This design was run with a modified .lib file in place of the original IHP SG13G2 PDK's. Gate delays, capacitances and power were changed (see the excerpt below), so these are not the results of the original IHP SG13G2. The PDK's .lef, .gds and wire RC files are unchanged.

===== src/rtl/oflow_fe_pkg.sv =====
// rtl/oflow_fe_pkg.sv - shared widths, bbox/record layouts and FSM states for the oflow feature stage
package oflow_fe_pkg;

  localparam int CM_LEN    = 11;
  localparam int WH_LEN    = 8;
  localparam int COLOR_LEN = 24;
  localparam int DHIST_LEN = 3;
  localparam int FRAME_W   = 1280;
  localparam int FRAME_H   = 720;
  localparam int MAX_BBOX  = 32;

  localparam int BBOX_LEN  = 2*CM_LEN + 2*WH_LEN + 2*COLOR_LEN + DHIST_LEN;
  localparam int ID_W      = $clog2(MAX_BBOX);

  typedef struct packed {
    logic [CM_LEN-1:0]    x_tl;
    logic [CM_LEN-1:0]    y_tl;
    logic [WH_LEN-1:0]    w;
    logic [WH_LEN-1:0]    h;
    logic [COLOR_LEN-1:0] color1;
    logic [COLOR_LEN-1:0] color2;
    logic [DHIST_LEN-1:0] d_hist;
  } bbox_t;

  typedef struct packed {
    logic [CM_LEN-1:0]    x_cm;
    logic [CM_LEN-1:0]    y_cm;
    logic [CM_LEN-1:0]    x_tl;
    logic [CM_LEN-1:0]    y_tl;
    logic [CM_LEN-1:0]    x_br;
    logic [CM_LEN-1:0]    y_br;
    logic [WH_LEN-1:0]    w;
    logic [WH_LEN-1:0]    h;
    logic [COLOR_LEN-1:0] color1;
    logic [COLOR_LEN-1:0] color2;
    logic [DHIST_LEN-1:0] d_hist;
    logic [ID_W-1:0]      id;
    logic                 clipped;
    logic                 last;
  } fe_rec_t;

  typedef enum logic [1:0] {S_IDLE, S_FRAME, S_OVF} fe_state_e;

endpackage


===== src/rtl/oflow_fe_stream_if.sv =====
// rtl/oflow_fe_stream_if.sv - bbox input stream, feature record output stream and frame status
// OFLOW_FE_AREA_EN adds the area signal.
interface oflow_fe_stream_if;
  import oflow_fe_pkg::*;

  logic                   in_valid;
  logic                   in_ready;
  logic [BBOX_LEN-1:0]    in_bbox;
  logic                   in_last;
  logic                   out_valid;
  logic                   out_ready;
  logic [2*CM_LEN-1:0]    out_cm;
  logic [4*CM_LEN-1:0]    out_position;
  logic [2*WH_LEN-1:0]    out_wh;
  logic [2*COLOR_LEN-1:0] out_color;
  logic [DHIST_LEN-1:0]   out_dhist;
  logic [ID_W-1:0]        out_bbox_id;
  logic                   out_clipped;
  logic                   out_last;
  logic                   frame_done;
  logic [ID_W:0]          frame_cnt;
  logic                   ovf_err;
`ifdef OFLOW_FE_AREA_EN
  logic [2*WH_LEN-1:0]    area;
`endif

  modport slave (
    input  in_valid, in_bbox, in_last, out_ready,
    output in_ready, out_valid, out_cm, out_position, out_wh, out_color, out_dhist,
           out_bbox_id, out_clipped, out_last, frame_done, frame_cnt, ovf_err
`ifdef OFLOW_FE_AREA_EN
    , output area
`endif
  );

  modport master (
    output in_valid, in_bbox, in_last, out_ready,
    input  in_ready, out_valid, out_cm, out_position, out_wh, out_color, out_dhist,
           out_bbox_id, out_clipped, out_last, frame_done, frame_cnt, ovf_err
`ifdef OFLOW_FE_AREA_EN
    , input area
`endif
  );

endinterface


===== src/rtl/oflow_fe_clip.sv =====
// rtl/oflow_fe_clip.sv - one axis: saturate bottom-right at LIMIT-1 and compute the centre of mass
module oflow_fe_clip
  import oflow_fe_pkg::*;
#(
  parameter int LIMIT = FRAME_W
) (
  input  logic [CM_LEN-1:0] tl,
  input  logic [CM_LEN:0]   sum,
  output logic [CM_LEN-1:0] br,
  output logic [CM_LEN-1:0] cm,
  output logic              clipped
);

  localparam logic [CM_LEN:0] MAX_C = (CM_LEN+1)'(LIMIT - 1);

  logic [CM_LEN:0] cm_sum;

  always_comb begin
    clipped = (sum > MAX_C);
    br      = clipped ? CM_LEN'(MAX_C) : sum[CM_LEN-1:0];
    // The sum keeps its carry so the halved result is exact before truncation.
    cm_sum  = {1'b0, tl} + {1'b0, br};
    cm      = CM_LEN'(cm_sum >> 1);
  end

endmodule


===== src/rtl/oflow_fe_stream.sv =====
// rtl/oflow_fe_stream.sv - bbox feature extraction: 2-stage backpressured pipeline with frame/overflow tracking
// OFLOW_FE_AREA_EN adds the registered w*h area output.
module oflow_fe_stream
  import oflow_fe_pkg::*;
(
  input  logic             clk,
  input  logic             reset,
  oflow_fe_stream_if.slave bus
);

  bbox_t             in_b;
  logic              accept;
  logic              adv2;
  logic              fwd;
  logic              ovf_done;
  logic              hs_last;

  fe_state_e         state, state_nxt;
  logic [ID_W-1:0]   id_cnt, id_nxt;
  logic              ovf_err_q, ovf_nxt;

  logic              s1_valid;
  bbox_t             s1_b;
  logic [CM_LEN:0]   s1_x_sum, s1_y_sum;
  logic [ID_W-1:0]   s1_id;
  logic              s1_last;

  logic              out_valid_q;
  fe_rec_t           out_rec, rec_nxt;

  logic [CM_LEN-1:0] x_br, y_br, x_cm, y_cm;
  logic              x_clip, y_clip;

  assign in_b         = bbox_t'(bus.in_bbox);
  assign adv2         = !out_valid_q || bus.out_ready;
  assign bus.in_ready = !s1_valid || adv2;
  assign accept       = bus.in_valid && bus.in_ready;

  always_comb begin
    state_nxt = state;
    id_nxt    = id_cnt;
    ovf_nxt   = ovf_err_q;
    fwd       = 1'b0;
    ovf_done  = 1'b0;
    if (accept) begin
      unique case (state)
        S_IDLE, S_FRAME: begin
          fwd = 1'b1;
          if (state == S_IDLE) ovf_nxt = 1'b0;
          if (bus.in_last) begin
            state_nxt = S_IDLE;
            id_nxt    = '0;
          end else if (id_cnt == ID_W'(MAX_BBOX - 1)) begin
            state_nxt = S_OVF;
          end else begin
            state_nxt = S_FRAME;
            id_nxt    = id_cnt + ID_W'(1);
          end
        end
        S_OVF: begin
          // Beats past the per-frame budget are swallowed until the frame closes.
          ovf_nxt = 1'b1;
          if (bus.in_last) begin
            state_nxt = S_IDLE;
            id_nxt    = '0;
            ovf_done  = 1'b1;
          end
        end
        default: state_nxt = S_IDLE;
      endcase
    end
  end

  always_ff @(posedge clk) begin
    if (reset) begin
      state       <= S_IDLE;
      id_cnt      <= '0;
      ovf_err_q   <= 1'b0;
      s1_valid    <= 1'b0;
      out_valid_q <= 1'b0;
      out_rec     <= '0;
    end else begin
      state     <= state_nxt;
      id_cnt    <= id_nxt;
      ovf_err_q <= ovf_nxt;
      if (bus.in_ready) s1_valid <= fwd;
      if (adv2) begin
        out_valid_q <= s1_valid;
        if (s1_valid) out_rec <= rec_nxt;
      end
    end
  end

  always_ff @(posedge clk) begin
    if (bus.in_ready) begin
      s1_b     <= in_b;
      s1_x_sum <= {1'b0, in_b.x_tl} + (CM_LEN+1)'(in_b.w);
      s1_y_sum <= {1'b0, in_b.y_tl} + (CM_LEN+1)'(in_b.h);
      s1_id    <= id_cnt;
      s1_last  <= bus.in_last;
    end
  end

  oflow_fe_clip #(.LIMIT(FRAME_W)) u_clip_x (
    .tl      (s1_b.x_tl),
    .sum     (s1_x_sum),
    .br      (x_br),
    .cm      (x_cm),
    .clipped (x_clip)
  );

  oflow_fe_clip #(.LIMIT(FRAME_H)) u_clip_y (
    .tl      (s1_b.y_tl),
    .sum     (s1_y_sum),
    .br      (y_br),
    .cm      (y_cm),
    .clipped (y_clip)
  );

  always_comb begin
    rec_nxt         = '0;
    rec_nxt.x_cm    = x_cm;
    rec_nxt.y_cm    = y_cm;
    rec_nxt.x_tl    = s1_b.x_tl;
    rec_nxt.y_tl    = s1_b.y_tl;
    rec_nxt.x_br    = x_br;
    rec_nxt.y_br    = y_br;
    rec_nxt.w       = s1_b.w;
    rec_nxt.h       = s1_b.h;
    rec_nxt.color1  = s1_b.color1;
    rec_nxt.color2  = s1_b.color2;
    rec_nxt.d_hist  = s1_b.d_hist;
    rec_nxt.id      = s1_id;
    rec_nxt.clipped = x_clip || y_clip;
    rec_nxt.last    = s1_last;
  end

  assign bus.out_valid    = out_valid_q;
  assign bus.out_cm       = {out_rec.x_cm, out_rec.y_cm};
  assign bus.out_position = {out_rec.x_tl, out_rec.y_tl, out_rec.x_br, out_rec.y_br};
  assign bus.out_wh       = {out_rec.w, out_rec.h};
  assign bus.out_color    = {out_rec.color1, out_rec.color2};
  assign bus.out_dhist    = out_rec.d_hist;
  assign bus.out_bbox_id  = out_rec.id;
  assign bus.out_clipped  = out_rec.clipped;
  assign bus.out_last     = out_rec.last;
  assign bus.ovf_err      = ovf_err_q;

  // Gated by reset so a frame torn down mid-flight never reports completion.
  assign hs_last        = out_valid_q && bus.out_ready && out_rec.last;
  assign bus.frame_done = !reset && (hs_last || ovf_done);
  assign bus.frame_cnt  = reset    ? '0 :
                          ovf_done ? (ID_W+1)'(MAX_BBOX) :
                          hs_last  ? ({1'b0, out_rec.id} + (ID_W+1)'(1)) : '0;

`ifdef OFLOW_FE_AREA_EN
  logic [2*WH_LEN-1:0] area_q;

  always_ff @(posedge clk) begin
    if (reset) begin
      area_q <= '0;
    end else if (adv2 && s1_valid) begin
      area_q <= (2*WH_LEN)'(s1_b.w) * (2*WH_LEN)'(s1_b.h);
    end
  end

  assign bus.area = area_q;
`endif

endmodule

===== src/flat_wrapper.sv =====
// flat-port wrapper written by rule: the top's interface ports become plain ports
module oflow_fe_stream_flat import oflow_fe_pkg::*;
  (clk, reset, bus_in_valid, bus_in_bbox, bus_in_last, bus_out_ready, bus_in_ready, bus_out_valid, bus_out_cm, bus_out_position, bus_out_wh, bus_out_color, bus_out_dhist, bus_out_bbox_id, bus_out_clipped, bus_out_last, bus_frame_done, bus_frame_cnt, bus_ovf_err);
  oflow_fe_stream_if bus_i ();
  input  logic clk;
  input  logic reset;
  input wire logic [$bits(bus_i.in_valid)-1:0] bus_in_valid;
  input wire logic [$bits(bus_i.in_bbox)-1:0] bus_in_bbox;
  input wire logic [$bits(bus_i.in_last)-1:0] bus_in_last;
  input wire logic [$bits(bus_i.out_ready)-1:0] bus_out_ready;
  output wire logic [$bits(bus_i.in_ready)-1:0] bus_in_ready;
  output wire logic [$bits(bus_i.out_valid)-1:0] bus_out_valid;
  output wire logic [$bits(bus_i.out_cm)-1:0] bus_out_cm;
  output wire logic [$bits(bus_i.out_position)-1:0] bus_out_position;
  output wire logic [$bits(bus_i.out_wh)-1:0] bus_out_wh;
  output wire logic [$bits(bus_i.out_color)-1:0] bus_out_color;
  output wire logic [$bits(bus_i.out_dhist)-1:0] bus_out_dhist;
  output wire logic [$bits(bus_i.out_bbox_id)-1:0] bus_out_bbox_id;
  output wire logic [$bits(bus_i.out_clipped)-1:0] bus_out_clipped;
  output wire logic [$bits(bus_i.out_last)-1:0] bus_out_last;
  output wire logic [$bits(bus_i.frame_done)-1:0] bus_frame_done;
  output wire logic [$bits(bus_i.frame_cnt)-1:0] bus_frame_cnt;
  output wire logic [$bits(bus_i.ovf_err)-1:0] bus_ovf_err;
  assign bus_i.in_valid = bus_in_valid;
  assign bus_i.in_bbox = bus_in_bbox;
  assign bus_i.in_last = bus_in_last;
  assign bus_i.out_ready = bus_out_ready;
  assign bus_in_ready = bus_i.in_ready;
  assign bus_out_valid = bus_i.out_valid;
  assign bus_out_cm = bus_i.out_cm;
  assign bus_out_position = bus_i.out_position;
  assign bus_out_wh = bus_i.out_wh;
  assign bus_out_color = bus_i.out_color;
  assign bus_out_dhist = bus_i.out_dhist;
  assign bus_out_bbox_id = bus_i.out_bbox_id;
  assign bus_out_clipped = bus_i.out_clipped;
  assign bus_out_last = bus_i.out_last;
  assign bus_frame_done = bus_i.frame_done;
  assign bus_frame_cnt = bus_i.frame_cnt;
  assign bus_ovf_err = bus_i.ovf_err;
  oflow_fe_stream u_core (.clk(clk), .reset(reset), .bus(bus_i));
endmodule

===== config.mk =====
export PLATFORM = ihp-sg13g2
export DESIGN_NAME = oflow_fe_stream_flat
export DESIGN_NICKNAME = d
export VERILOG_FILES = /design/src/rtl/oflow_fe_pkg.sv /design/src/rtl/oflow_fe_stream_if.sv /design/src/rtl/oflow_fe_clip.sv /design/src/rtl/oflow_fe_stream.sv /design/src/flat_wrapper.sv
export SDC_FILE = /design/constraint.sdc
export NUM_CORES = 1
export LEC_CHECK = 0
export BUFFER_PORTS_ARGS = -buffer_cell sg13g2_buf_2
export CORE_UTILIZATION = 35
export DETAILED_ROUTE_END_ITERATION = 10
export GPL_ROUTABILITY_DRIVEN = 0
export LIB_FILES = /design/modified/sg13g2_stdcell_typ_1p20V_25C.lib
export PLACE_DENSITY = 0.65
export SETUP_SLACK_MARGIN = 0.1
export SLEW_MARGIN = 10
export SYNTH_ARGS = -nofsm -noshare
export SYNTH_HDL_FRONTEND = slang
export SYNTH_SLANG_ARGS = --single-unit

===== constraint.sdc =====
create_clock -name clk -period 6.2 [get_ports clk]
set_clock_uncertainty 0.1 [all_clocks]
set_input_delay 0 -clock clk [delete_from_list [all_inputs] [get_ports clk]]
set_output_delay 0 -clock clk [all_outputs]
set_load 0.05 [all_outputs]

===== ihp-sg13g2_excerpts/config.mk =====
# From ihp-sg13g2/config.mk (excerpt)
# A value set with ?= is a default, which the design's own settings replace.
export DONT_USE_CELLS += \
sg13g2_lgcp_1 \
sg13g2_sighold \
sg13g2_slgcp_1 \
sg13g2_dfrbp_2
export IO_PLACER_V ?= Metal2
export IO_PLACER_H ?= Metal3
export MIN_ROUTING_LAYER    ?= Metal2
export MAX_ROUTING_LAYER    ?= Metal5

===== ihp-sg13g2_excerpts/tech.lef =====
# From ihp-sg13g2/lef/sg13g2_tech.lef (excerpt)
LAYER Metal1
  TYPE ROUTING ;
  DIRECTION HORIZONTAL ;
  PITCH 0.42 ;
  WIDTH 0.16 ;
END Metal1
LAYER Metal2
  TYPE ROUTING ;
  DIRECTION VERTICAL ;
  PITCH 0.48 ;
  WIDTH 0.20 ;
END Metal2
LAYER Metal3
  TYPE ROUTING ;
  DIRECTION HORIZONTAL ;
  PITCH 0.42 ;
  WIDTH 0.20 ;
END Metal3
LAYER Metal4
  TYPE ROUTING ;
  DIRECTION VERTICAL ;
  PITCH 0.48 ;
  WIDTH 0.20 ;
END Metal4
LAYER Metal5
  TYPE ROUTING ;
  DIRECTION HORIZONTAL ;
  PITCH 0.42 ;
  WIDTH 0.20 ;
END Metal5
# From ihp-sg13g2/lef/sg13g2_stdcell.lef (excerpt)
SITE CoreSite
  CLASS CORE ;
  SIZE 0.48 BY 3.78 ;
END CoreSite

===== ihp-sg13g2_excerpts/setRC.tcl =====
# From ihp-sg13g2/setRC.tcl (excerpt)
# kohm/um and pF/um, for estimates until the routed wires are extracted.
set_layer_rc -layer Metal2 -resistance 2.53519E-03 -capacitance 1.69121E-04
set_layer_rc -layer Metal3 -resistance 1.54329E-03 -capacitance 1.82832E-04
set_layer_rc -layer Metal4 -resistance 6.31424E-04 -capacitance 1.66454E-04
set_layer_rc -layer Metal5 -resistance 6.84051E-04 -capacitance 8.57431E-05
set_wire_rc -signal -resistance 2.07259E-03 -capacitance 1.73072E-04
set_wire_rc -clock -resistance 2.48603E-03 -capacitance 1.44812E-04

===== ihp-sg13g2_excerpts/modified/cells.lib =====
/* Modified .lib (not the original IHP SG13G2 values) */
/* Excerpt of the modified library that the flow read. Cells: for some kinds of gate, the type with
   the most total area after synthesis of the first run. It also covers part of the worst setup path
   after layout of the first run. Delay tables are given for some arcs of that path, cut to the rows
   and columns near its slews and loads. Further tables are examples, with their first few index
   points only. Other cells, attributes and tables are omitted. */
/* /design/modified/sg13g2_stdcell_typ_1p20V_25C.lib (modified) */
library (sg13g2_stdcell_typ_1p20V_25C) {
  delay_model : table_lookup;
  capacitive_load_unit (1,pf);
  leakage_power_unit : "1pW";
  time_unit : "1ns";
  voltage_unit : "1V";
  nom_voltage : 1.2;
  power_lut_template (POWER_7x7ds1) {
    variable_1 : input_transition_time;
    variable_2 : total_output_net_capacitance;
  }
  lu_table_template (TIMING_DELAY_7x7ds1) {
    variable_1 : input_net_transition;
    variable_2 : total_output_net_capacitance;
  }
  power_lut_template (passive_POWER_7x1ds1) {
    variable_1 : input_transition_time;
  }
  cell (sg13g2_a21oi_1) {
    area : 9.072;
    cell_leakage_power : 198.045;
    pin (Y) {
      direction : "output";
      function : "!((A1*A2)+B1)";
      timing () {
        related_pin : "A2";
        timing_sense : negative_unate;
        timing_type : combinational;
        cell_rise (TIMING_DELAY_7x7ds1) {
          index_1 ("0.174, 0.3294, 0.6408, 1.263");
          index_2 ("0.001, 0.0234");
          values ( \
            "0.0911238, 0.225203", \
            "0.111348, 0.269867", \
            "0.136135, 0.341583", \
            "0.164331, 0.442903" \
          );
        }
      }
    }
    pin (A1) {
      direction : "input";
      capacitance : 0.00262211;
    }
    pin (A2) {
      direction : "input";
      capacitance : 0.00265306;
    }
    pin (B1) {
      direction : "input";
      capacitance : 0.00250411;
    }
  }
  cell (sg13g2_and2_1) {
    area : 9.072;
    cell_leakage_power : 176.141;
    pin (X) {
      direction : "output";
      function : "(A*B)";
      timing () {
        related_pin : "A";
        timing_sense : positive_unate;
        timing_type : combinational;
        cell_rise (TIMING_DELAY_7x7ds1) {
          index_1 ("0.0186, 0.0966");
          index_2 ("0.001, 0.0234, 0.039");
          values ( \
            "0.0689494, 0.140485, 0.185936", \
            "0.102427, 0.174975, 0.220347" \
          );
        }
      }
    }
    pin (A) {
      direction : "input";
      capacitance : 0.00236458;
    }
    pin (B) {
      direction : "input";
      capacitance : 0.00235859;
    }
  }
  cell (sg13g2_buf_1) {
    area : 7.2576;
    cell_leakage_power : 167.682;
    pin (X) {
      direction : "output";
      function : "A";
    }
    pin (A) {
      direction : "input";
      capacitance : 0.00172018;
    }
  }
  cell (sg13g2_dfrbpq_1) {
    area : 48.9888;
    cell_leakage_power : 842.351;
    pin (Q) {
      direction : "output";
      function : "IQ";
      timing () {
        related_pin : "CLK";
        timing_sense : non_unate;
        timing_type : rising_edge;
        cell_rise (TIMING_DELAY_7x7ds1) {
          index_1 ("0.0186, 0.0966");
          index_2 ("0.001, 0.0234, 0.039");
          values ( \
            "0.192264, 0.272514, 0.325793", \
            "0.238476, 0.319433, 0.372855" \
          );
        }
      }
    }
    pin (CLK) {
      direction : "input";
      capacitance : 0.00307434;
      internal_power () {
        rise_power (passive_POWER_7x1ds1) {
          index_1 ("0.0186, 0.0966, 0.174");
          values ( \
            "0.0149132, 0.0143917, 0.0144273" \
          );
        }
      }
    }
    pin (D) {
      direction : "input";
      capacitance : 0.00157578;
    }
    pin (RESET_B) {
      direction : "input";
      capacitance : 0.00564619;
    }
    ff (IQ,IQN) {
      clear : "RESET_B'";
      clocked_on : "CLK";
      next_state : "D";
    }
  }
  cell (sg13g2_dlygate4sd3_1) {
    area : 16.3296;
    pin (X) {
      direction : "output";
      function : "A";
      timing () {
        related_pin : "A";
        timing_sense : positive_unate;
        timing_type : combinational;
        cell_rise (TIMING_DELAY_7x7ds1) {
          index_1 ("0.0186, 0.0966");
          index_2 ("0.001, 0.0234");
          values ( \
            "0.527928, 0.647121", \
            "0.590074, 0.709325" \
          );
        }
      }
    }
    pin (A) {
      direction : "input";
      capacitance : 0.00114133;
    }
  }
  cell (sg13g2_inv_1) {
    area : 5.4432;
    cell_leakage_power : 73.0837;
    pin (Y) {
      direction : "output";
      function : "!(A)";
      timing () {
        related_pin : "A";
        timing_sense : negative_unate;
        timing_type : combinational;
        cell_rise (TIMING_DELAY_7x7ds1) {
          index_1 ("0.0186, 0.0966, 0.174");
          index_2 ("0.001, 0.0234");
          values ( \
            "0.0203591, 0.0840479", \
            "0.0394351, 0.126105", \
            "0.0489647, 0.15942" \
          );
        }
      }
    }
    pin (A) {
      direction : "input";
      capacitance : 0.00283878;
    }
  }
  cell (sg13g2_mux2_1) {
    area : 18.144;
    cell_leakage_power : 300.534;
    pin (X) {
      direction : "output";
      function : "(!S*A0)+(S*A1)";
      timing () {
        related_pin : "A0";
        timing_sense : positive_unate;
        timing_type : combinational;
        cell_rise (TIMING_DELAY_7x7ds1) {
          index_1 ("0.0186, 0.0966, 0.174");
          index_2 ("0.001, 0.0234, 0.039");
          values ( \
            "0.10809, 0.204709, 0.265441", \
            "0.156678, 0.253753, 0.314617", \
            "0.189742, 0.288039, 0.349098" \
          );
        }
      }
      internal_power () {
        related_pin : "S";
        rise_power (POWER_7x7ds1) {
          index_1 ("0.0186, 0.0966");
          index_2 ("0.001, 0.0234, 0.039");
          values ( \
            "0.00989368, 0.0103085, 0.0103385", \
            "0.00979412, 0.0101879, 0.0102516" \
          );
        }
      }
    }
    pin (A0) {
      direction : "input";
      capacitance : 0.00325324;
    }
    pin (A1) {
      direction : "input";
      capacitance : 0.00337499;
    }
    pin (S) {
      direction : "input";
      capacitance : 0.00590886;
    }
  }
  cell (sg13g2_nand2_1) {
    area : 7.2576;
    cell_leakage_power : 69.0588;
    pin (Y) {
      direction : "output";
      function : "!(A*B)";
      internal_power () {
        related_pin : "B";
        rise_power (POWER_7x7ds1) {
          index_1 ("0.0186, 0.0966");
          index_2 ("0.001, 0.0234");
          values ( \
            "0.00322249, 0.00346623", \
            "0.00297048, 0.00324134" \
          );
        }
      }
    }
    pin (A) {
      direction : "input";
      capacitance : 0.00268391;
    }
    pin (B) {
      direction : "input";
      capacitance : 0.00276965;
    }
  }
  cell (sg13g2_nand3_1) {
    area : 9.072;
    pin (Y) {
      direction : "output";
      function : "!(A*B*C)";
      timing () {
        related_pin : "C";
        timing_sense : negative_unate;
        timing_type : combinational;
        cell_fall (TIMING_DELAY_7x7ds1) {
          index_1 ("0.174, 0.3294");
          index_2 ("0.001, 0.0234");
          values ( \
            "0.169811, 0.425311", \
            "0.209523, 0.502229" \
          );
        }
      }
    }
    pin (A) {
      direction : "input";
      capacitance : 0.00267819;
    }
    pin (B) {
      direction : "input";
      capacitance : 0.00279883;
    }
    pin (C) {
      direction : "input";
      capacitance : 0.00277063;
    }
  }
  cell (sg13g2_nor2_1) {
    area : 7.2576;
    cell_leakage_power : 121.898;
    pin (Y) {
      direction : "output";
      function : "!(A+B)";
      timing () {
        related_pin : "A";
        timing_sense : negative_unate;
        timing_type : combinational;
        cell_rise (TIMING_DELAY_7x7ds1) {
          index_1 ("0.0186, 0.0966, 0.174");
          index_2 ("0.001, 0.0234");
          values ( \
            "0.0541128, 0.223063", \
            "0.0846377, 0.263212", \
            "0.101224, 0.298243" \
          );
        }
      }
    }
    pin (A) {
      direction : "input";
      capacitance : 0.00328393;
    }
    pin (B) {
      direction : "input";
      capacitance : 0.00315258;
    }
  }
  cell (sg13g2_o21ai_1) {
    area : 9.072;
    cell_leakage_power : 130.439;
    pin (Y) {
      direction : "output";
      function : "!((A1+A2)*B1)";
      timing () {
        related_pin : "A2";
        timing_sense : negative_unate;
        timing_type : combinational;
        cell_rise (TIMING_DELAY_7x7ds1) {
          index_1 ("0.0186, 0.0966");
          index_2 ("0.001, 0.0234, 0.039");
          values ( \
            "0.101177, 0.37431, 0.560063", \
            "0.152063, 0.435946, 0.622309" \
          );
        }
      }
    }
    pin (A1) {
      direction : "input";
      capacitance : 0.00370871;
    }
    pin (A2) {
      direction : "input";
      capacitance : 0.00367466;
    }
    pin (B1) {
      direction : "input";
      capacitance : 0.00353059;
    }
  }
  cell (sg13g2_or2_1) {
    area : 9.072;
    cell_leakage_power : 165.449;
    pin (X) {
      direction : "output";
      function : "(A+B)";
      timing () {
        related_pin : "A";
        timing_sense : positive_unate;
        timing_type : combinational;
        cell_rise (TIMING_DELAY_7x7ds1) {
          index_1 ("0.0186, 0.0966");
          index_2 ("0.001, 0.0234, 0.039");
          values ( \
            "0.0896231, 0.194522, 0.263581", \
            "0.148713, 0.254445, 0.323587" \
          );
        }
      }
    }
    pin (A) {
      direction : "input";
      capacitance : 0.00278969;
    }
    pin (B) {
      direction : "input";
      capacitance : 0.00259575;
    }
  }
  cell (sg13g2_tiehi) {
    area : 7.2576;
    cell_leakage_power : 96.9704;
    pin (L_HI) {
      direction : "output";
      function : "1";
    }
  }
  cell (sg13g2_xnor2_1) {
    area : 14.5152;
    cell_leakage_power : 155.814;
    pin (Y) {
      direction : "output";
      function : "!(A^B)";
      timing () {
        related_pin : "A";
        timing_sense : non_unate;
        timing_type : combinational;
        cell_rise (TIMING_DELAY_7x7ds1) {
          index_1 ("0.0186, 0.0966");
          index_2 ("0.001, 0.0234, 0.039");
          values ( \
            "0.0881217, 0.301992, 0.447682", \
            "0.132739, 0.354104, 0.500384" \
          );
        }
      }
    }
    pin (A) {
      direction : "input";
      capacitance : 0.00517205;
    }
    pin (B) {
      direction : "input";
      capacitance : 0.00468125;
    }
  }
}

Results with the modified .lib:
=== The excerpt's cells in the synthesized netlist of the first run ===
{| class="wikitable"
|+ Cells by type
! library cell !! number !! area of all instances (sq um)
|-
| dfrbpq_1 || 268 || 13129.0
|-
| nand2_1 || 288 || 2090.2
|-
| mux2_1 || 83 || 1506.0
|-
| a21oi_1 || 162 || 1469.7
|-
| o21ai_1 || 96 || 870.9
|-
| buf_1 || 118 || 856.4
|-
| nor2_1 || 98 || 711.2
|-
| xnor2_1 || 47 || 682.2
|-
| inv_1 || 38 || 206.8
|-
| nand3_1 || 20 || 181.4
|-
| or2_1 || 13 || 117.9
|-
| and2_1 || 12 || 108.9
|-
| tiehi || 1 || 7.3
|-
| types not in the excerpt (20) || 155 || 1806.8
|-
| all cells || 1399 || 23744.7
|}

=== Worst setup path after layout of the first run, arc by arc ===
With extracted wires. A load is pins plus wire; the timer also models wire resistance, so a delay can differ from the table's value at that load.

* Kind: in2reg
* Input arrival: 0.0000 ns

{| class="wikitable"
|+ Arc by arc
! library cell !! timing arc !! transitions !! input wire delay (ns) !! input slew (ns) !! fanout !! output load (pF) !! arc delay (ns) !! output arrival (ns)
|-
| dlygate4sd3_1 || A to X || rise to rise || 0.0000 || 0.0001 || 1 || 0.0039 || 0.5287 || 0.5287
|-
| buf_2 || A to X || rise to rise || 0.0000 || 0.0578 || 5 || 0.0269 || 0.1755 || 0.7042
|-
| a21oi_1 || A1 to Y || rise to fall || 0.0002 || 0.0992 || 1 || 0.0044 || 0.0780 || 0.7824
|-
| o21ai_1 || A2 to Y || fall to rise || 0.0000 || 0.0528 || 3 || 0.0153 || 0.3007 || 1.0831
|-
| o21ai_1 || A2 to Y || rise to fall || 0.0001 || 0.3220 || 3 || 0.0107 || 0.2691 || 1.3524
|-
| nand3_1 || C to Y || fall to rise || 0.0001 || 0.1859 || 3 || 0.0121 || 0.2209 || 1.5734
|-
| a221oi_1 || B2 to Y || rise to fall || 0.0001 || 0.1619 || 3 || 0.0155 || 0.1544 || 1.7279
|-
| o21ai_1 || A1 to Y || fall to rise || 0.0003 || 0.1231 || 2 || 0.0082 || 0.2676 || 1.9958
|-
| nand4_1 || A to Y || rise to fall || 0.0000 || 0.2366 || 2 || 0.0143 || 0.4073 || 2.4031
|-
| a21oi_1 || A2 to Y || fall to rise || 0.0003 || 0.3588 || 2 || 0.0169 || 0.2289 || 2.6323
|-
| nand3_1 || C to Y || rise to fall || 0.0004 || 0.1791 || 1 || 0.0021 || 0.1840 || 2.8168
|-
| dlygate4sd3_1 || A to X || fall to fall || 0.0000 || 0.1053 || 1 || 0.0044 || 0.6395 || 3.4562
|-
| o21ai_1 || A2 to Y || fall to rise || 0.0000 || 0.0623 || 1 || 0.0025 || 0.1484 || 3.6047
|}

* Data arrival time: 3.6047 ns
* Required time: 6.4053 ns
* Setup slack: 2.8006 ns

Results with the modified .lib:
==> results of run 1 <==
## worst min path at each step
stage	end	start	slack (ns)
after floorplan	u_core.s1_valid$_SDFFE_PP0P_	bus_in_valid	0.04
after global placement	u_core.rec_nxt[44]$_DFFE_PP_	bus_in_bbox[37]	0.17
after detailed placement	u_core.rec_nxt[37]$_DFFE_PP_	bus_in_bbox[30]	0.17
after CTS	u_core.rec_nxt[37]$_DFFE_PP_	bus_in_bbox[30]	0.19
after global routing	u_core.rec_nxt[11]$_DFFE_PP_	bus_in_bbox[4]	0.18
final	u_core.rec_nxt[44]$_DFFE_PP_	bus_in_bbox[37]	0.24
## through the flow
stage	std cells	hold slack, ns
global placement	1878	0.171
global route	2023	0.184
floorplan	1666	0.0408
finish	2023	0.240
CTS	2023	0.192
detailed placement	1878	0.174
## layer usage
layer / part of all wire [%] / track usage (%) / vias up
Metal5: 0.0040 / 0 / -
Metal4: 2.1 / 0.296 / 2
Metal3: 44 / 11.8 / 174
Metal2: 53 / 18.1 / 4827
Metal1: - / - / 5838
## power by group through the flow
stage | Sequential, mW | Clock, mW | Combinational (mW)
2_1_floorplan | 3.45 | 0 | 0.348
3_3_place_gp | 3.39 | 0 | 0.534
3_5_place_dp | 3.39 | 0 | 0.543
4_1_cts | 3.36 | 1.70 | 0.585
5_1_grt | 3.36 | 1.77 | 0.637
6_report | 3.36 | 1.67 | 0.584
## synthesized netlist by cell type, drive strengths merged
cell type,count
nand2,288
dfrbpq,268
a21oi,162
buf,136
nor2,98
o21ai,96
mux2,83
xnor2,47
inv,38
nor3,37
nand3,20
xor2,20
a221oi,16
or2,13
and2,12
nand2b,11
a21o,9
a22oi,9
nor4,9
nand4,8
nor2b,4
or3,4
and3,3
or4,3
and4,2
nand3b,1
tiehi,1
tielo,1
## area by class of cell
class,count,area (um^2),share of cell area (%)
Tie cell,269,1950,6.26
Sequential cell,268,13100,42.1
Timing Repair Buffer,443,4520,14.5
Inverter,38,207,0.663
Clock buffer,50,2070,6.64
Multi-Input combinational cell,955,9320,29.9
## critical path, delay by kind of cell
| family | cells | cell delay (ns) |
|---|---|---|
| compound gates | 7 | 1.45 |
| buf+inv | 3 | 1.35 |
| simple gates | 3 | 0.81 |
## flip-flops by register name (all words and copies together), names as in the netlist, 2 cells and up
signal                   cells
u_core.s1_y_sum             12
u_core.rec_nxt              89
u_core.id_cnt                5
u_core.state                 2
u_core.s1_id                 5
u_core.bus.out_dhist         3
u_core.bus.out_position     43
u_core.s1_x_sum             12
u_core.bus.out_cm           22
u_core.bus.out_color        48
u_core.bus.out_wh           16
u_core.bus.out_bbox_id       5
## repair_timing
action,4_1_cts,5_1_grt
hold buffers,95,0
resized for setup,0,0
hold endpoints to repair,130,0
## kinds of logic (layout without fill, tap and decap cells)
logic type / Yosys count / after routing
AND/OR/NAND/NOR: 513 / 513
AO/OA/AOI/OAI: 292 / 292
flip-flops: 268 / 268
buffers and inverters: 174 / 531
multiplexers: 83 / 83
XOR/XNOR: 67 / 67
other: 2 / 269
==> impl_metrics.py, run 1 <==
metrics = {
    "outcome": {
        "status": "finished clean",
    },
    "die": {
        "io_pins": 244,
        "n_tap_cell": 0,
        "dieArea_um2": 87300,
        "die_h_um": 295,
        "die_w_um": 295,
        "initial_core_util_pct": 35.5,
        "placementRows": 68,
        "core_area_um2": 66900,
    },
    "route": {
        "viasPerCell": 5.36,
        "wire_per_inst_um": 25.0,
        "drt_iter0_drc": 461,
        "drc": 0,
        "dr_wl_metal4_um": 1070,
        "postRouteAntennaNets": 0,
        "routed_wl_um": 50600,
        "metal2Wirelength_um": 27000,
        "num_vias": 10800,
        "dr.pass1.iters": 5,
        "wl_metal3_um": 22400,
    },
    "setup_path": {
        "cp_data_required_time_ns": 6.41,
        "path_common_cell": "o21ai_1",
        "worst_r2r_endpoint": "u_core.bus.out_cm[20]$_SDFFE_PP0P_",
        "rrSetupSlack_ns": 3.09,
        "reg2regPathDepth": 10,
        "endpoint": "u_core.s1_x_sum[11]$_DFFE_PP_",
        "crit_chain": "dlygate4sd3_1 > buf_2 > a21oi_1 > o21ai_1 > o21ai_1 > nand3_1 > a221oi_1 > o21ai_1 > nand4_1 > a21oi_1 > nand3_1 > dlygate4sd3_1 > o21ai_1",
        "setup.worst_path.end_class": "flop",
        "path_max_fanout": 5,
        "critPathMaxStageDelay_ns": 0.64,
        "critPathLaunch": "bus_in_bbox[59]",
        "reg2reg_from": "u_core.s1_x_sum[8]$_DFFE_PP_",
        "start_kind": "input port",
        "slowest_stage": "dlygate4sd3_1",
        "worstPathArrival_ns": 3.60,
        "worst-setup-path-type": "in2reg",
    },
    "logic_synthesis": {
        "syn_area_um2": 23700,
        "synthXorXnorAreaFrac_pct": 4.10,
        "synth-warning-count": 1,
        "syn_area_per_cell_um2": 17.0,
        "synth_seq_cells": 268,
        "synth_top_cell_area_share_pct": 55.3,
        "synth_cell_type_count": 33,
        "synthSimpleGateAreaFrac_pct": 17.1,
        "synth_cells": 1399,
        "synthTopCellsByArea": "dfrbpq_1 55%, nand2_1 8.8%, mux2_1 6.3%",
        "seq_area_frac_synth_pct": 55.3,
        "synth_top_area_cell": "dfrbpq_1",
        "synthMuxAreaShare_pct": 6.34,
        "synth_comb_area_leader": "simple AND/OR/NAND/NOR gates",
        "synth-compound-area-share_pct": 11.7,
    },
    "layout": {
        "fillCellCount": 3931,
        "final_area_um2": 31200,
        "layout_common_cells": "288 x nand2_1, 268 x dfrbpq_1, 268 x tiehi",
        "area_growth_pct": 31.4,
        "diodes": 0,
        "final_util_pct": 46.7,
        "drive_gt1_share_pct": 14.6,
        "nNetsFinal": 2112,
        "final_common_cell": "nand2_1",
    },
    "sta": {
        "drv_slew": 0,
        "post-route-period-util_pct": 54.8,
        "drv_fanout": 0,
        "worstMarginPinSlew_ns": 0.466,
        "slew_headroom_pct": 81.4,
        "timing.final.ws_setup_ns": 2.80,
        "hold_viol": 0,
        "tns_ns": 0,
        "fin_crit_ns": 3.40,
        "rsz0062_at_grt": "false",
        "finalSetupViolations": 0,
        "fmax_mhz": 294,
    },
    "clocking": {
        "numCtsBuffers": 43,
        "cts.path.max_buffers": 3,
        "postCtsSetupBuffers": 0,
        "clk_pin_slew_ns": 0.04,
        "cts-htree-levels": 3,
        "clk_latency_ns": 0.50,
        "root_buffer": "buf_8",
        "cts_tree": "done",
        "clock_sinks": 268,
    },
    "global_route": {
        "grt_max_degree": 9,
        "grt_pass1_vias": 11200,
        "grt.total_usage_pct": 7.40,
        "antenna_found_initial": 0,
        "grt_pass1_wl_um": 77000,
        "overflow": 0,
    },
    "power_and_ir_drop": {
        "total_power_mw": 5.61,
        "swShare_pct": 15.8,
        "power.density_nw_per_um2": 180,
        "p_leak_nw": 3970,
        "intPower_mw": 4.72,
        "pwr-share-clk_pct": 29.8,
        "ir_worst_vdd_uv": 2780,
        "seqPwrFrac_pct": 59.8,
        "switching_power_uw": 889,
        "comb_power_share_pct": 10.4,
    },
    "placement": {
        "hpwlAfterDp_um": 40100,
        "placed_area_um2": 27600,
        "place.port_buffers": 242,
        "place_ws_ns": 3.13,
    },
    "hold_path": {
        "whs_path_depth": 3,
        "worstHoldPathType": "in2reg",
    },
    "flow_run": {
        "drv_cap": 0,
    },
}
No activity file was read; power rests on OpenSTA's default activity.
==> run 2: changes to the inputs <==
clock period = 3.3 ns   (was 6.2 ns; I/O delays follow)
Results with the modified .lib:
==> run 2 against run 1 <==
- combinational power is 92% higher
- die area unchanged
- largest cell class unchanged
- non-clock buffer count is 17 higher
- via count up 0.80%
- critical path depth decreased by 1
- sequential share of layout area down 0.18 points
- sequential power is 87% higher
- largest power group unchanged
- sequential cell count did not move
==> impl_metrics.py, run 2 (same netlist as run 1, synthesis figures left out) <==
metrics = {
    "outcome": {
        "status": "finished clean",
    },
    "setup_path": {
        "slowest_stage": "a221oi_1",
        "worstPathArrival_ns": 3.23,
        "rrSetupSlack_ns": 0.26,
        "worst-setup-path-type": "reg2reg",
        "critPathMaxStageDelay_ns": 0.32,
        "path_max_fanout": 8,
        "start_kind": "flop",
        "cp_data_required_time_ns": 3.49,
        "setup.worst_path.end_class": "flop",
        "crit_chain": "o21ai_1 > buf_2 > nand3_1 > o21ai_1 > a22oi_1 > a21o_1 > a221oi_1 > buf_1 > nor4_1 > a21o_1 > or4_1 > nand4_1",
    },
    "die": {
        "core_area_um2": 66900,
        "initial_core_util_pct": 35.5,
        "die_h_um": 295,
        "dieArea_um2": 87300,
        "n_tap_cell": 0,
        "die_w_um": 295,
        "placementRows": 68,
        "io_pins": 244,
    },
    "global_route": {
        "grt_pass1_vias": 11400,
        "grt_pass1_wl_um": 79700,
        "antenna_found_initial": 0,
        "grt.total_usage_pct": 7.62,
        "grt_max_degree": 9,
        "overflow": 0,
    },
    "sta": {
        "drv_slew": 0,
        "finalSetupViolations": 0,
        "hold_viol": 0,
        "tns_ns": 0,
        "post-route-period-util_pct": 92.2,
        "slew_headroom_pct": 81.2,
        "drv_fanout": 0,
        "fmax_mhz": 329,
        "fin_crit_ns": 3.04,
        "rsz0062_at_grt": "false",
        "worstMarginPinSlew_ns": 0.470,
    },
    "clocking": {
        "clk_pin_slew_ns": 0.04,
        "cts_tree": "done",
        "cts.path.max_buffers": 3,
        "clk_latency_ns": 0.47,
        "cts-htree-levels": 3,
        "numCtsBuffers": 43,
        "clock_sinks": 268,
        "root_buffer": "buf_8",
    },
    "layout": {
        "diodes": 0,
        "drive_gt1_share_pct": 14.7,
        "area_growth_pct": 32.0,
        "final_common_cell": "nand2_1",
        "nNetsFinal": 2129,
        "largest_reg_flops": 89,
        "layout_common_cells": "288 x nand2_1, 268 x dfrbpq_1, 268 x tiehi",
        "final_area_um2": 31300,
    },
    "route": {
        "postRouteAntennaNets": 0,
        "viasPerCell": 5.36,
        "num_vias": 10900,
        "routed_wl_um": 52300,
        "drt_iter0_drc": 549,
        "dr.pass1.iters": 5,
        "drc": 0,
        "wire_per_inst_um": 25.6,
    },
    "placement": {
        "placed_area_um2": 27600,
        "place.port_buffers": 242,
        "hpwlAfterDp_um": 40800,
    },
    "hold_path": {
        "worstHoldPathType": "reg2reg",
    },
    "power_and_ir_drop": {
        "power.density_nw_per_um2": 337,
        "ir_worst_vdd_uv": 12200,
        "p_leak_nw": 3970,
    },
    "flow_run": {
        "drv_cap": 0,
    },
}
run 2: cell count changes in the layout (fill, tap and decap cells not counted), sizes merged:
cell,before,now
buf,398,415
run 2: final timing paths:
path / from / to / cells past startpoint
hold reg to reg: u_core.bus.out_cm[6]$_SDFFE_PP0P_ / u_core.bus.out_cm[6]$_SDFFE_PP0P_ / 2
setup / recovery: u_core.s1_x_sum[8]$_DFFE_PP_ / u_core.bus.out_cm[19]$_SDFFE_PP0P_ / 12
setup reg to reg: u_core.s1_x_sum[8]$_DFFE_PP_ / u_core.bus.out_cm[19]$_SDFFE_PP0P_ / 12
hold / removal: u_core.bus.out_cm[6]$_SDFFE_PP0P_ / u_core.bus.out_cm[6]$_SDFFE_PP0P_ / 2
run 2: power by group:
| part | internal [mW] | switching, mW | total [mW] |
|---|---|---|---|
| Clock | 2.19 | 0.955 | 3.14 |
| Combinational | 0.494 | 0.625 | 1.12 |
| Sequential | 6.20 | 0.103 | 6.30 |
| Total | 8.88 | 1.68 | 10.6 |
run 2: per-stage QoR:
step	worst slack (ns)	hold slack, ns	util (%)	std cells	power, mW
6_report	0.257	0.263	46.9	2040	10.6
3_3_place_gp	0.333	0.170	41.3	1883	7.38
2_1_floorplan	0.543	0.0408	-	1666	7.13
3_5_place_dp	0.145	0.176	41.3	1883	7.40
5_1_grt	0.0461	0.205	46.9	2040	10.8
4_1_cts	0.124	0.219	46.7	2028	10.6
run 2: layout make-up:
class / count / area [um^2]
Clock buffer: 50 / 2070
Fill cell: 3900 / 35500
Inverter: 38 / 207
Multi-Input combinational cell: 955 / 9320
Sequential cell: 268 / 13100
Tie cell: 269 / 1950
Timing Repair Buffer: 460 / 4650
run 2: worst max-delay path, delay by kind of cell, from the launching register on:
| family | cells | cell delay (ns) |
|---|---|---|
| buffers and inverters | 2 | 0.44 |
| AND/OR/NAND/NOR | 4 | 0.76 |
| flip-flops | 1 | 0.29 |
| AO/OA/AOI/OAI | 6 | 1.29 |
run 2: per-layer routing:
metal	track usage, %	wire length, um	up-vias
Metal1	-	-	5871
Metal4	0.0146	930	0
Metal3	12.0	22800	185
Metal2	19.2	28600	4872
Metal5	0	0	-
run 2: repair_timing:
action | 4_1_cts | 5_1_grt
setup buffers | 0 | 12
hold buffers | 95 | 0
gates resized for setup | 0 | 1
endpoints found under the setup margin | 0 | 5
hold endpoints to repair | 124 | 0
==> run 3: changes to the inputs <==
CTS_BUF_LIST = sg13g2_buf_16   (was default)
Results with the modified .lib:
==> run 3 against run 2 <==
- via count is 0.27% higher
- largest power group unchanged
- critical path depth is the same
- register-to-register slack is essentially flat
- count of clock-buffer cells in the layout unchanged
- sequential share of layout area shrank 0.27 points
- design area up 0.64%
- power rose by 2.4%
- combinational power about the same
- first-iteration DRC count rose by 4.2%
==> impl_metrics.py, run 3 (same netlist as run 1, synthesis figures left out) <==
metrics = {
    "outcome": {
        "status": "finished clean",
    },
    "layout": {
        "largest_reg_flops": 89,
        "final_common_cell": "nand2_1",
        "layout_common_cells": "288 x nand2_1, 268 x dfrbpq_1, 268 x tiehi",
        "area_growth_pct": 32.8,
        "nNetsFinal": 2131,
        "fillCellCount": 3874,
        "diodes": 0,
        "drive_gt1_share_pct": 14.7,
    },
    "global_route": {
        "grt_pass1_wl_um": 79800,
        "grt_most_used_layer": "Metal2",
        "use_metal3_pct": 12.1,
        "grt_pass1_vias": 11400,
        "overflow": 0,
        "use_metal4_pct": 0.0292,
        "grt.total_usage_pct": 7.64,
        "use_metal2_pct": 19.2,
        "antenna_found_initial": 0,
        "grt_max_degree": 9,
    },
    "sta": {
        "whs_ns": 0.263,
        "drv_slew": 0,
        "rsz0062_at_grt": "false",
        "drv_fanout": 0,
        "hold_viol": 0,
        "finalSetupViolations": 0,
        "post-route-period-util_pct": 92.5,
        "tns_ns": 0,
        "slew_headroom_pct": 80.3,
        "fin_crit_ns": 3.05,
        "fmax_mhz": 328,
        "worstMarginPinSlew_ns": 0.495,
    },
    "flow_run": {
        "drv_cap": 0,
    },
    "clocking": {
        "numCtsBuffers": 43,
        "clock_sinks": 268,
        "clk_pin_slew_ns": 0.04,
        "clk_latency_ns": 0.41,
        "cts.path.max_buffers": 3,
        "cts_tree": "done",
        "cts-htree-levels": 3,
        "root_buffer": "buf_16",
    },
    "route": {
        "dr.pass1.iters": 5,
        "wire_per_inst_um": 25.7,
        "viasPerCell": 5.37,
        "postRouteAntennaNets": 0,
        "drt_iter0_drc": 572,
        "drc": 0,
        "num_vias": 11000,
        "routed_wl_um": 52500,
    },
    "setup_path": {
        "worst-setup-path-type": "reg2reg",
        "critPathLaunch": "u_core.s1_x_sum[8]$_DFFE_PP_",
        "start_kind": "flop",
        "cp_num_buf_inv": 2,
        "slowest_stage": "a221oi_1",
        "reg2reg_from": "u_core.s1_x_sum[8]$_DFFE_PP_",
        "critPathMaxStageDelay_ns": 0.32,
        "worst_r2r_endpoint": "u_core.bus.out_cm[19]$_SDFFE_PP0P_",
        "cpLargestDelayFamily": "compound AO/OA/AOI/OAI gates",
        "setup.worst_path.end_class": "flop",
        "rrSetupSlack_ns": 0.25,
        "path_max_fanout": 8,
        "reg2regPathDepth": 12,
        "worstPathArrival_ns": 3.19,
        "cp_data_required_time_ns": 3.43,
        "crit_chain": "o21ai_1 > buf_2 > nand3_1 > o21ai_1 > a22oi_1 > a21o_1 > a221oi_1 > buf_1 > nor4_1 > a21o_1 > or4_1 > nand4_1",
    },
    "power_and_ir_drop": {
        "ir_worst_vdd_uv": 6480,
        "power.density_nw_per_um2": 343,
        "p_leak_nw": 3960,
    },
    "hold_path": {
        "worstHoldPathType": "reg2reg",
        "hold_end": "u_core.id_cnt[4]$_SDFFE_PP0P_",
        "hold_start": "u_core.id_cnt[4]$_SDFFE_PP0P_",
        "whs_path_depth": 2,
    },
    "die": {
        "placementRows": 68,
        "dieArea_um2": 87300,
        "core_area_um2": 66900,
        "n_tap_cell": 0,
        "initial_core_util_pct": 35.5,
        "die_w_um": 295,
        "die_h_um": 295,
        "io_pins": 244,
    },
    "placement": {
        "hpwlAfterDp_um": 40800,
        "place.port_buffers": 242,
    },
}
==> run 3: through the flow <==
stage / instances / utilization (%) / total power [mW] / setup WS, ns / cell area [um^2]
floorplan: 1666 / - / 7.13 / 0.543 / 25700
finish: 2042 / 47.2 / 10.8 / 0.249 / 31500
detailed placement: 1883 / 41.3 / 7.40 / 0.145 / 27600
global route: 2042 / 47.2 / 11.1 / 0.0470 / 31500
global placement: 1883 / 41.3 / 7.38 / 0.333 / 27600
CTS: 2027 / 47.0 / 10.9 / 0.124 / 31400
==> run 3: metal layers <==
metal / share of wire (%) / routed length [um]
Metal4: 1.6 / 831
Metal2: 55 / 28700
Metal5: 0 / 0
Metal3: 44 / 23000
==> run 3: power by group <==
group / switching [mW] / internal [mW] / total, mW
Clock: 0.981 / 2.41 / 3.40
Sequential: 0.103 / 6.20 / 6.31
Combinational: 0.628 / 0.494 / 1.12
==> run 3: worst min-delay path: stages (launching register included) <==
cell      delay, ns
dfrbpq_1       0.23
a21oi_1        0.05
nor2_1         0.04
==> run 3: final cells by class <==
cell class | count | area (um^2) | area share, %
timing repair buffer | 462 | 4650 | 14.8
sequential | 268 | 13100 | 41.6
clock buffer | 50 | 2270 | 7.19
tie | 269 | 1950 | 6.19
inverter | 38 | 207 | 0.656
multi-input combinational | 955 | 9320 | 29.6
==> run 3: what timing repair did <==
action / 4_1_cts / 5_1_grt
endpoints found under the hold margin: 113 / 0
resized for setup: 0 / 1
hold buffers: 94 / 0
setup buffers: 0 / 15
setup endpoints to repair: 0 / 5
==> run 3: worst max path at each step <==
stage / end / slack [ns] / depth (start not counted)
finish: u_core.bus.out_cm[19]$_SDFFE_PP0P_ / 0.25 / 12
global route: u_core.bus.out_cm[19]$_SDFFE_PP0P_ / 0.05 / 12
CTS: u_core.bus.out_cm[20]$_SDFFE_PP0P_ / 0.12 / 10
detailed placement: u_core.bus.out_cm[20]$_SDFFE_PP0P_ / 0.14 / 10
global placement: u_core.bus.out_cm[20]$_SDFFE_PP0P_ / 0.33 / 10
floorplan: bus_frame_cnt[5] / 0.54 / 9
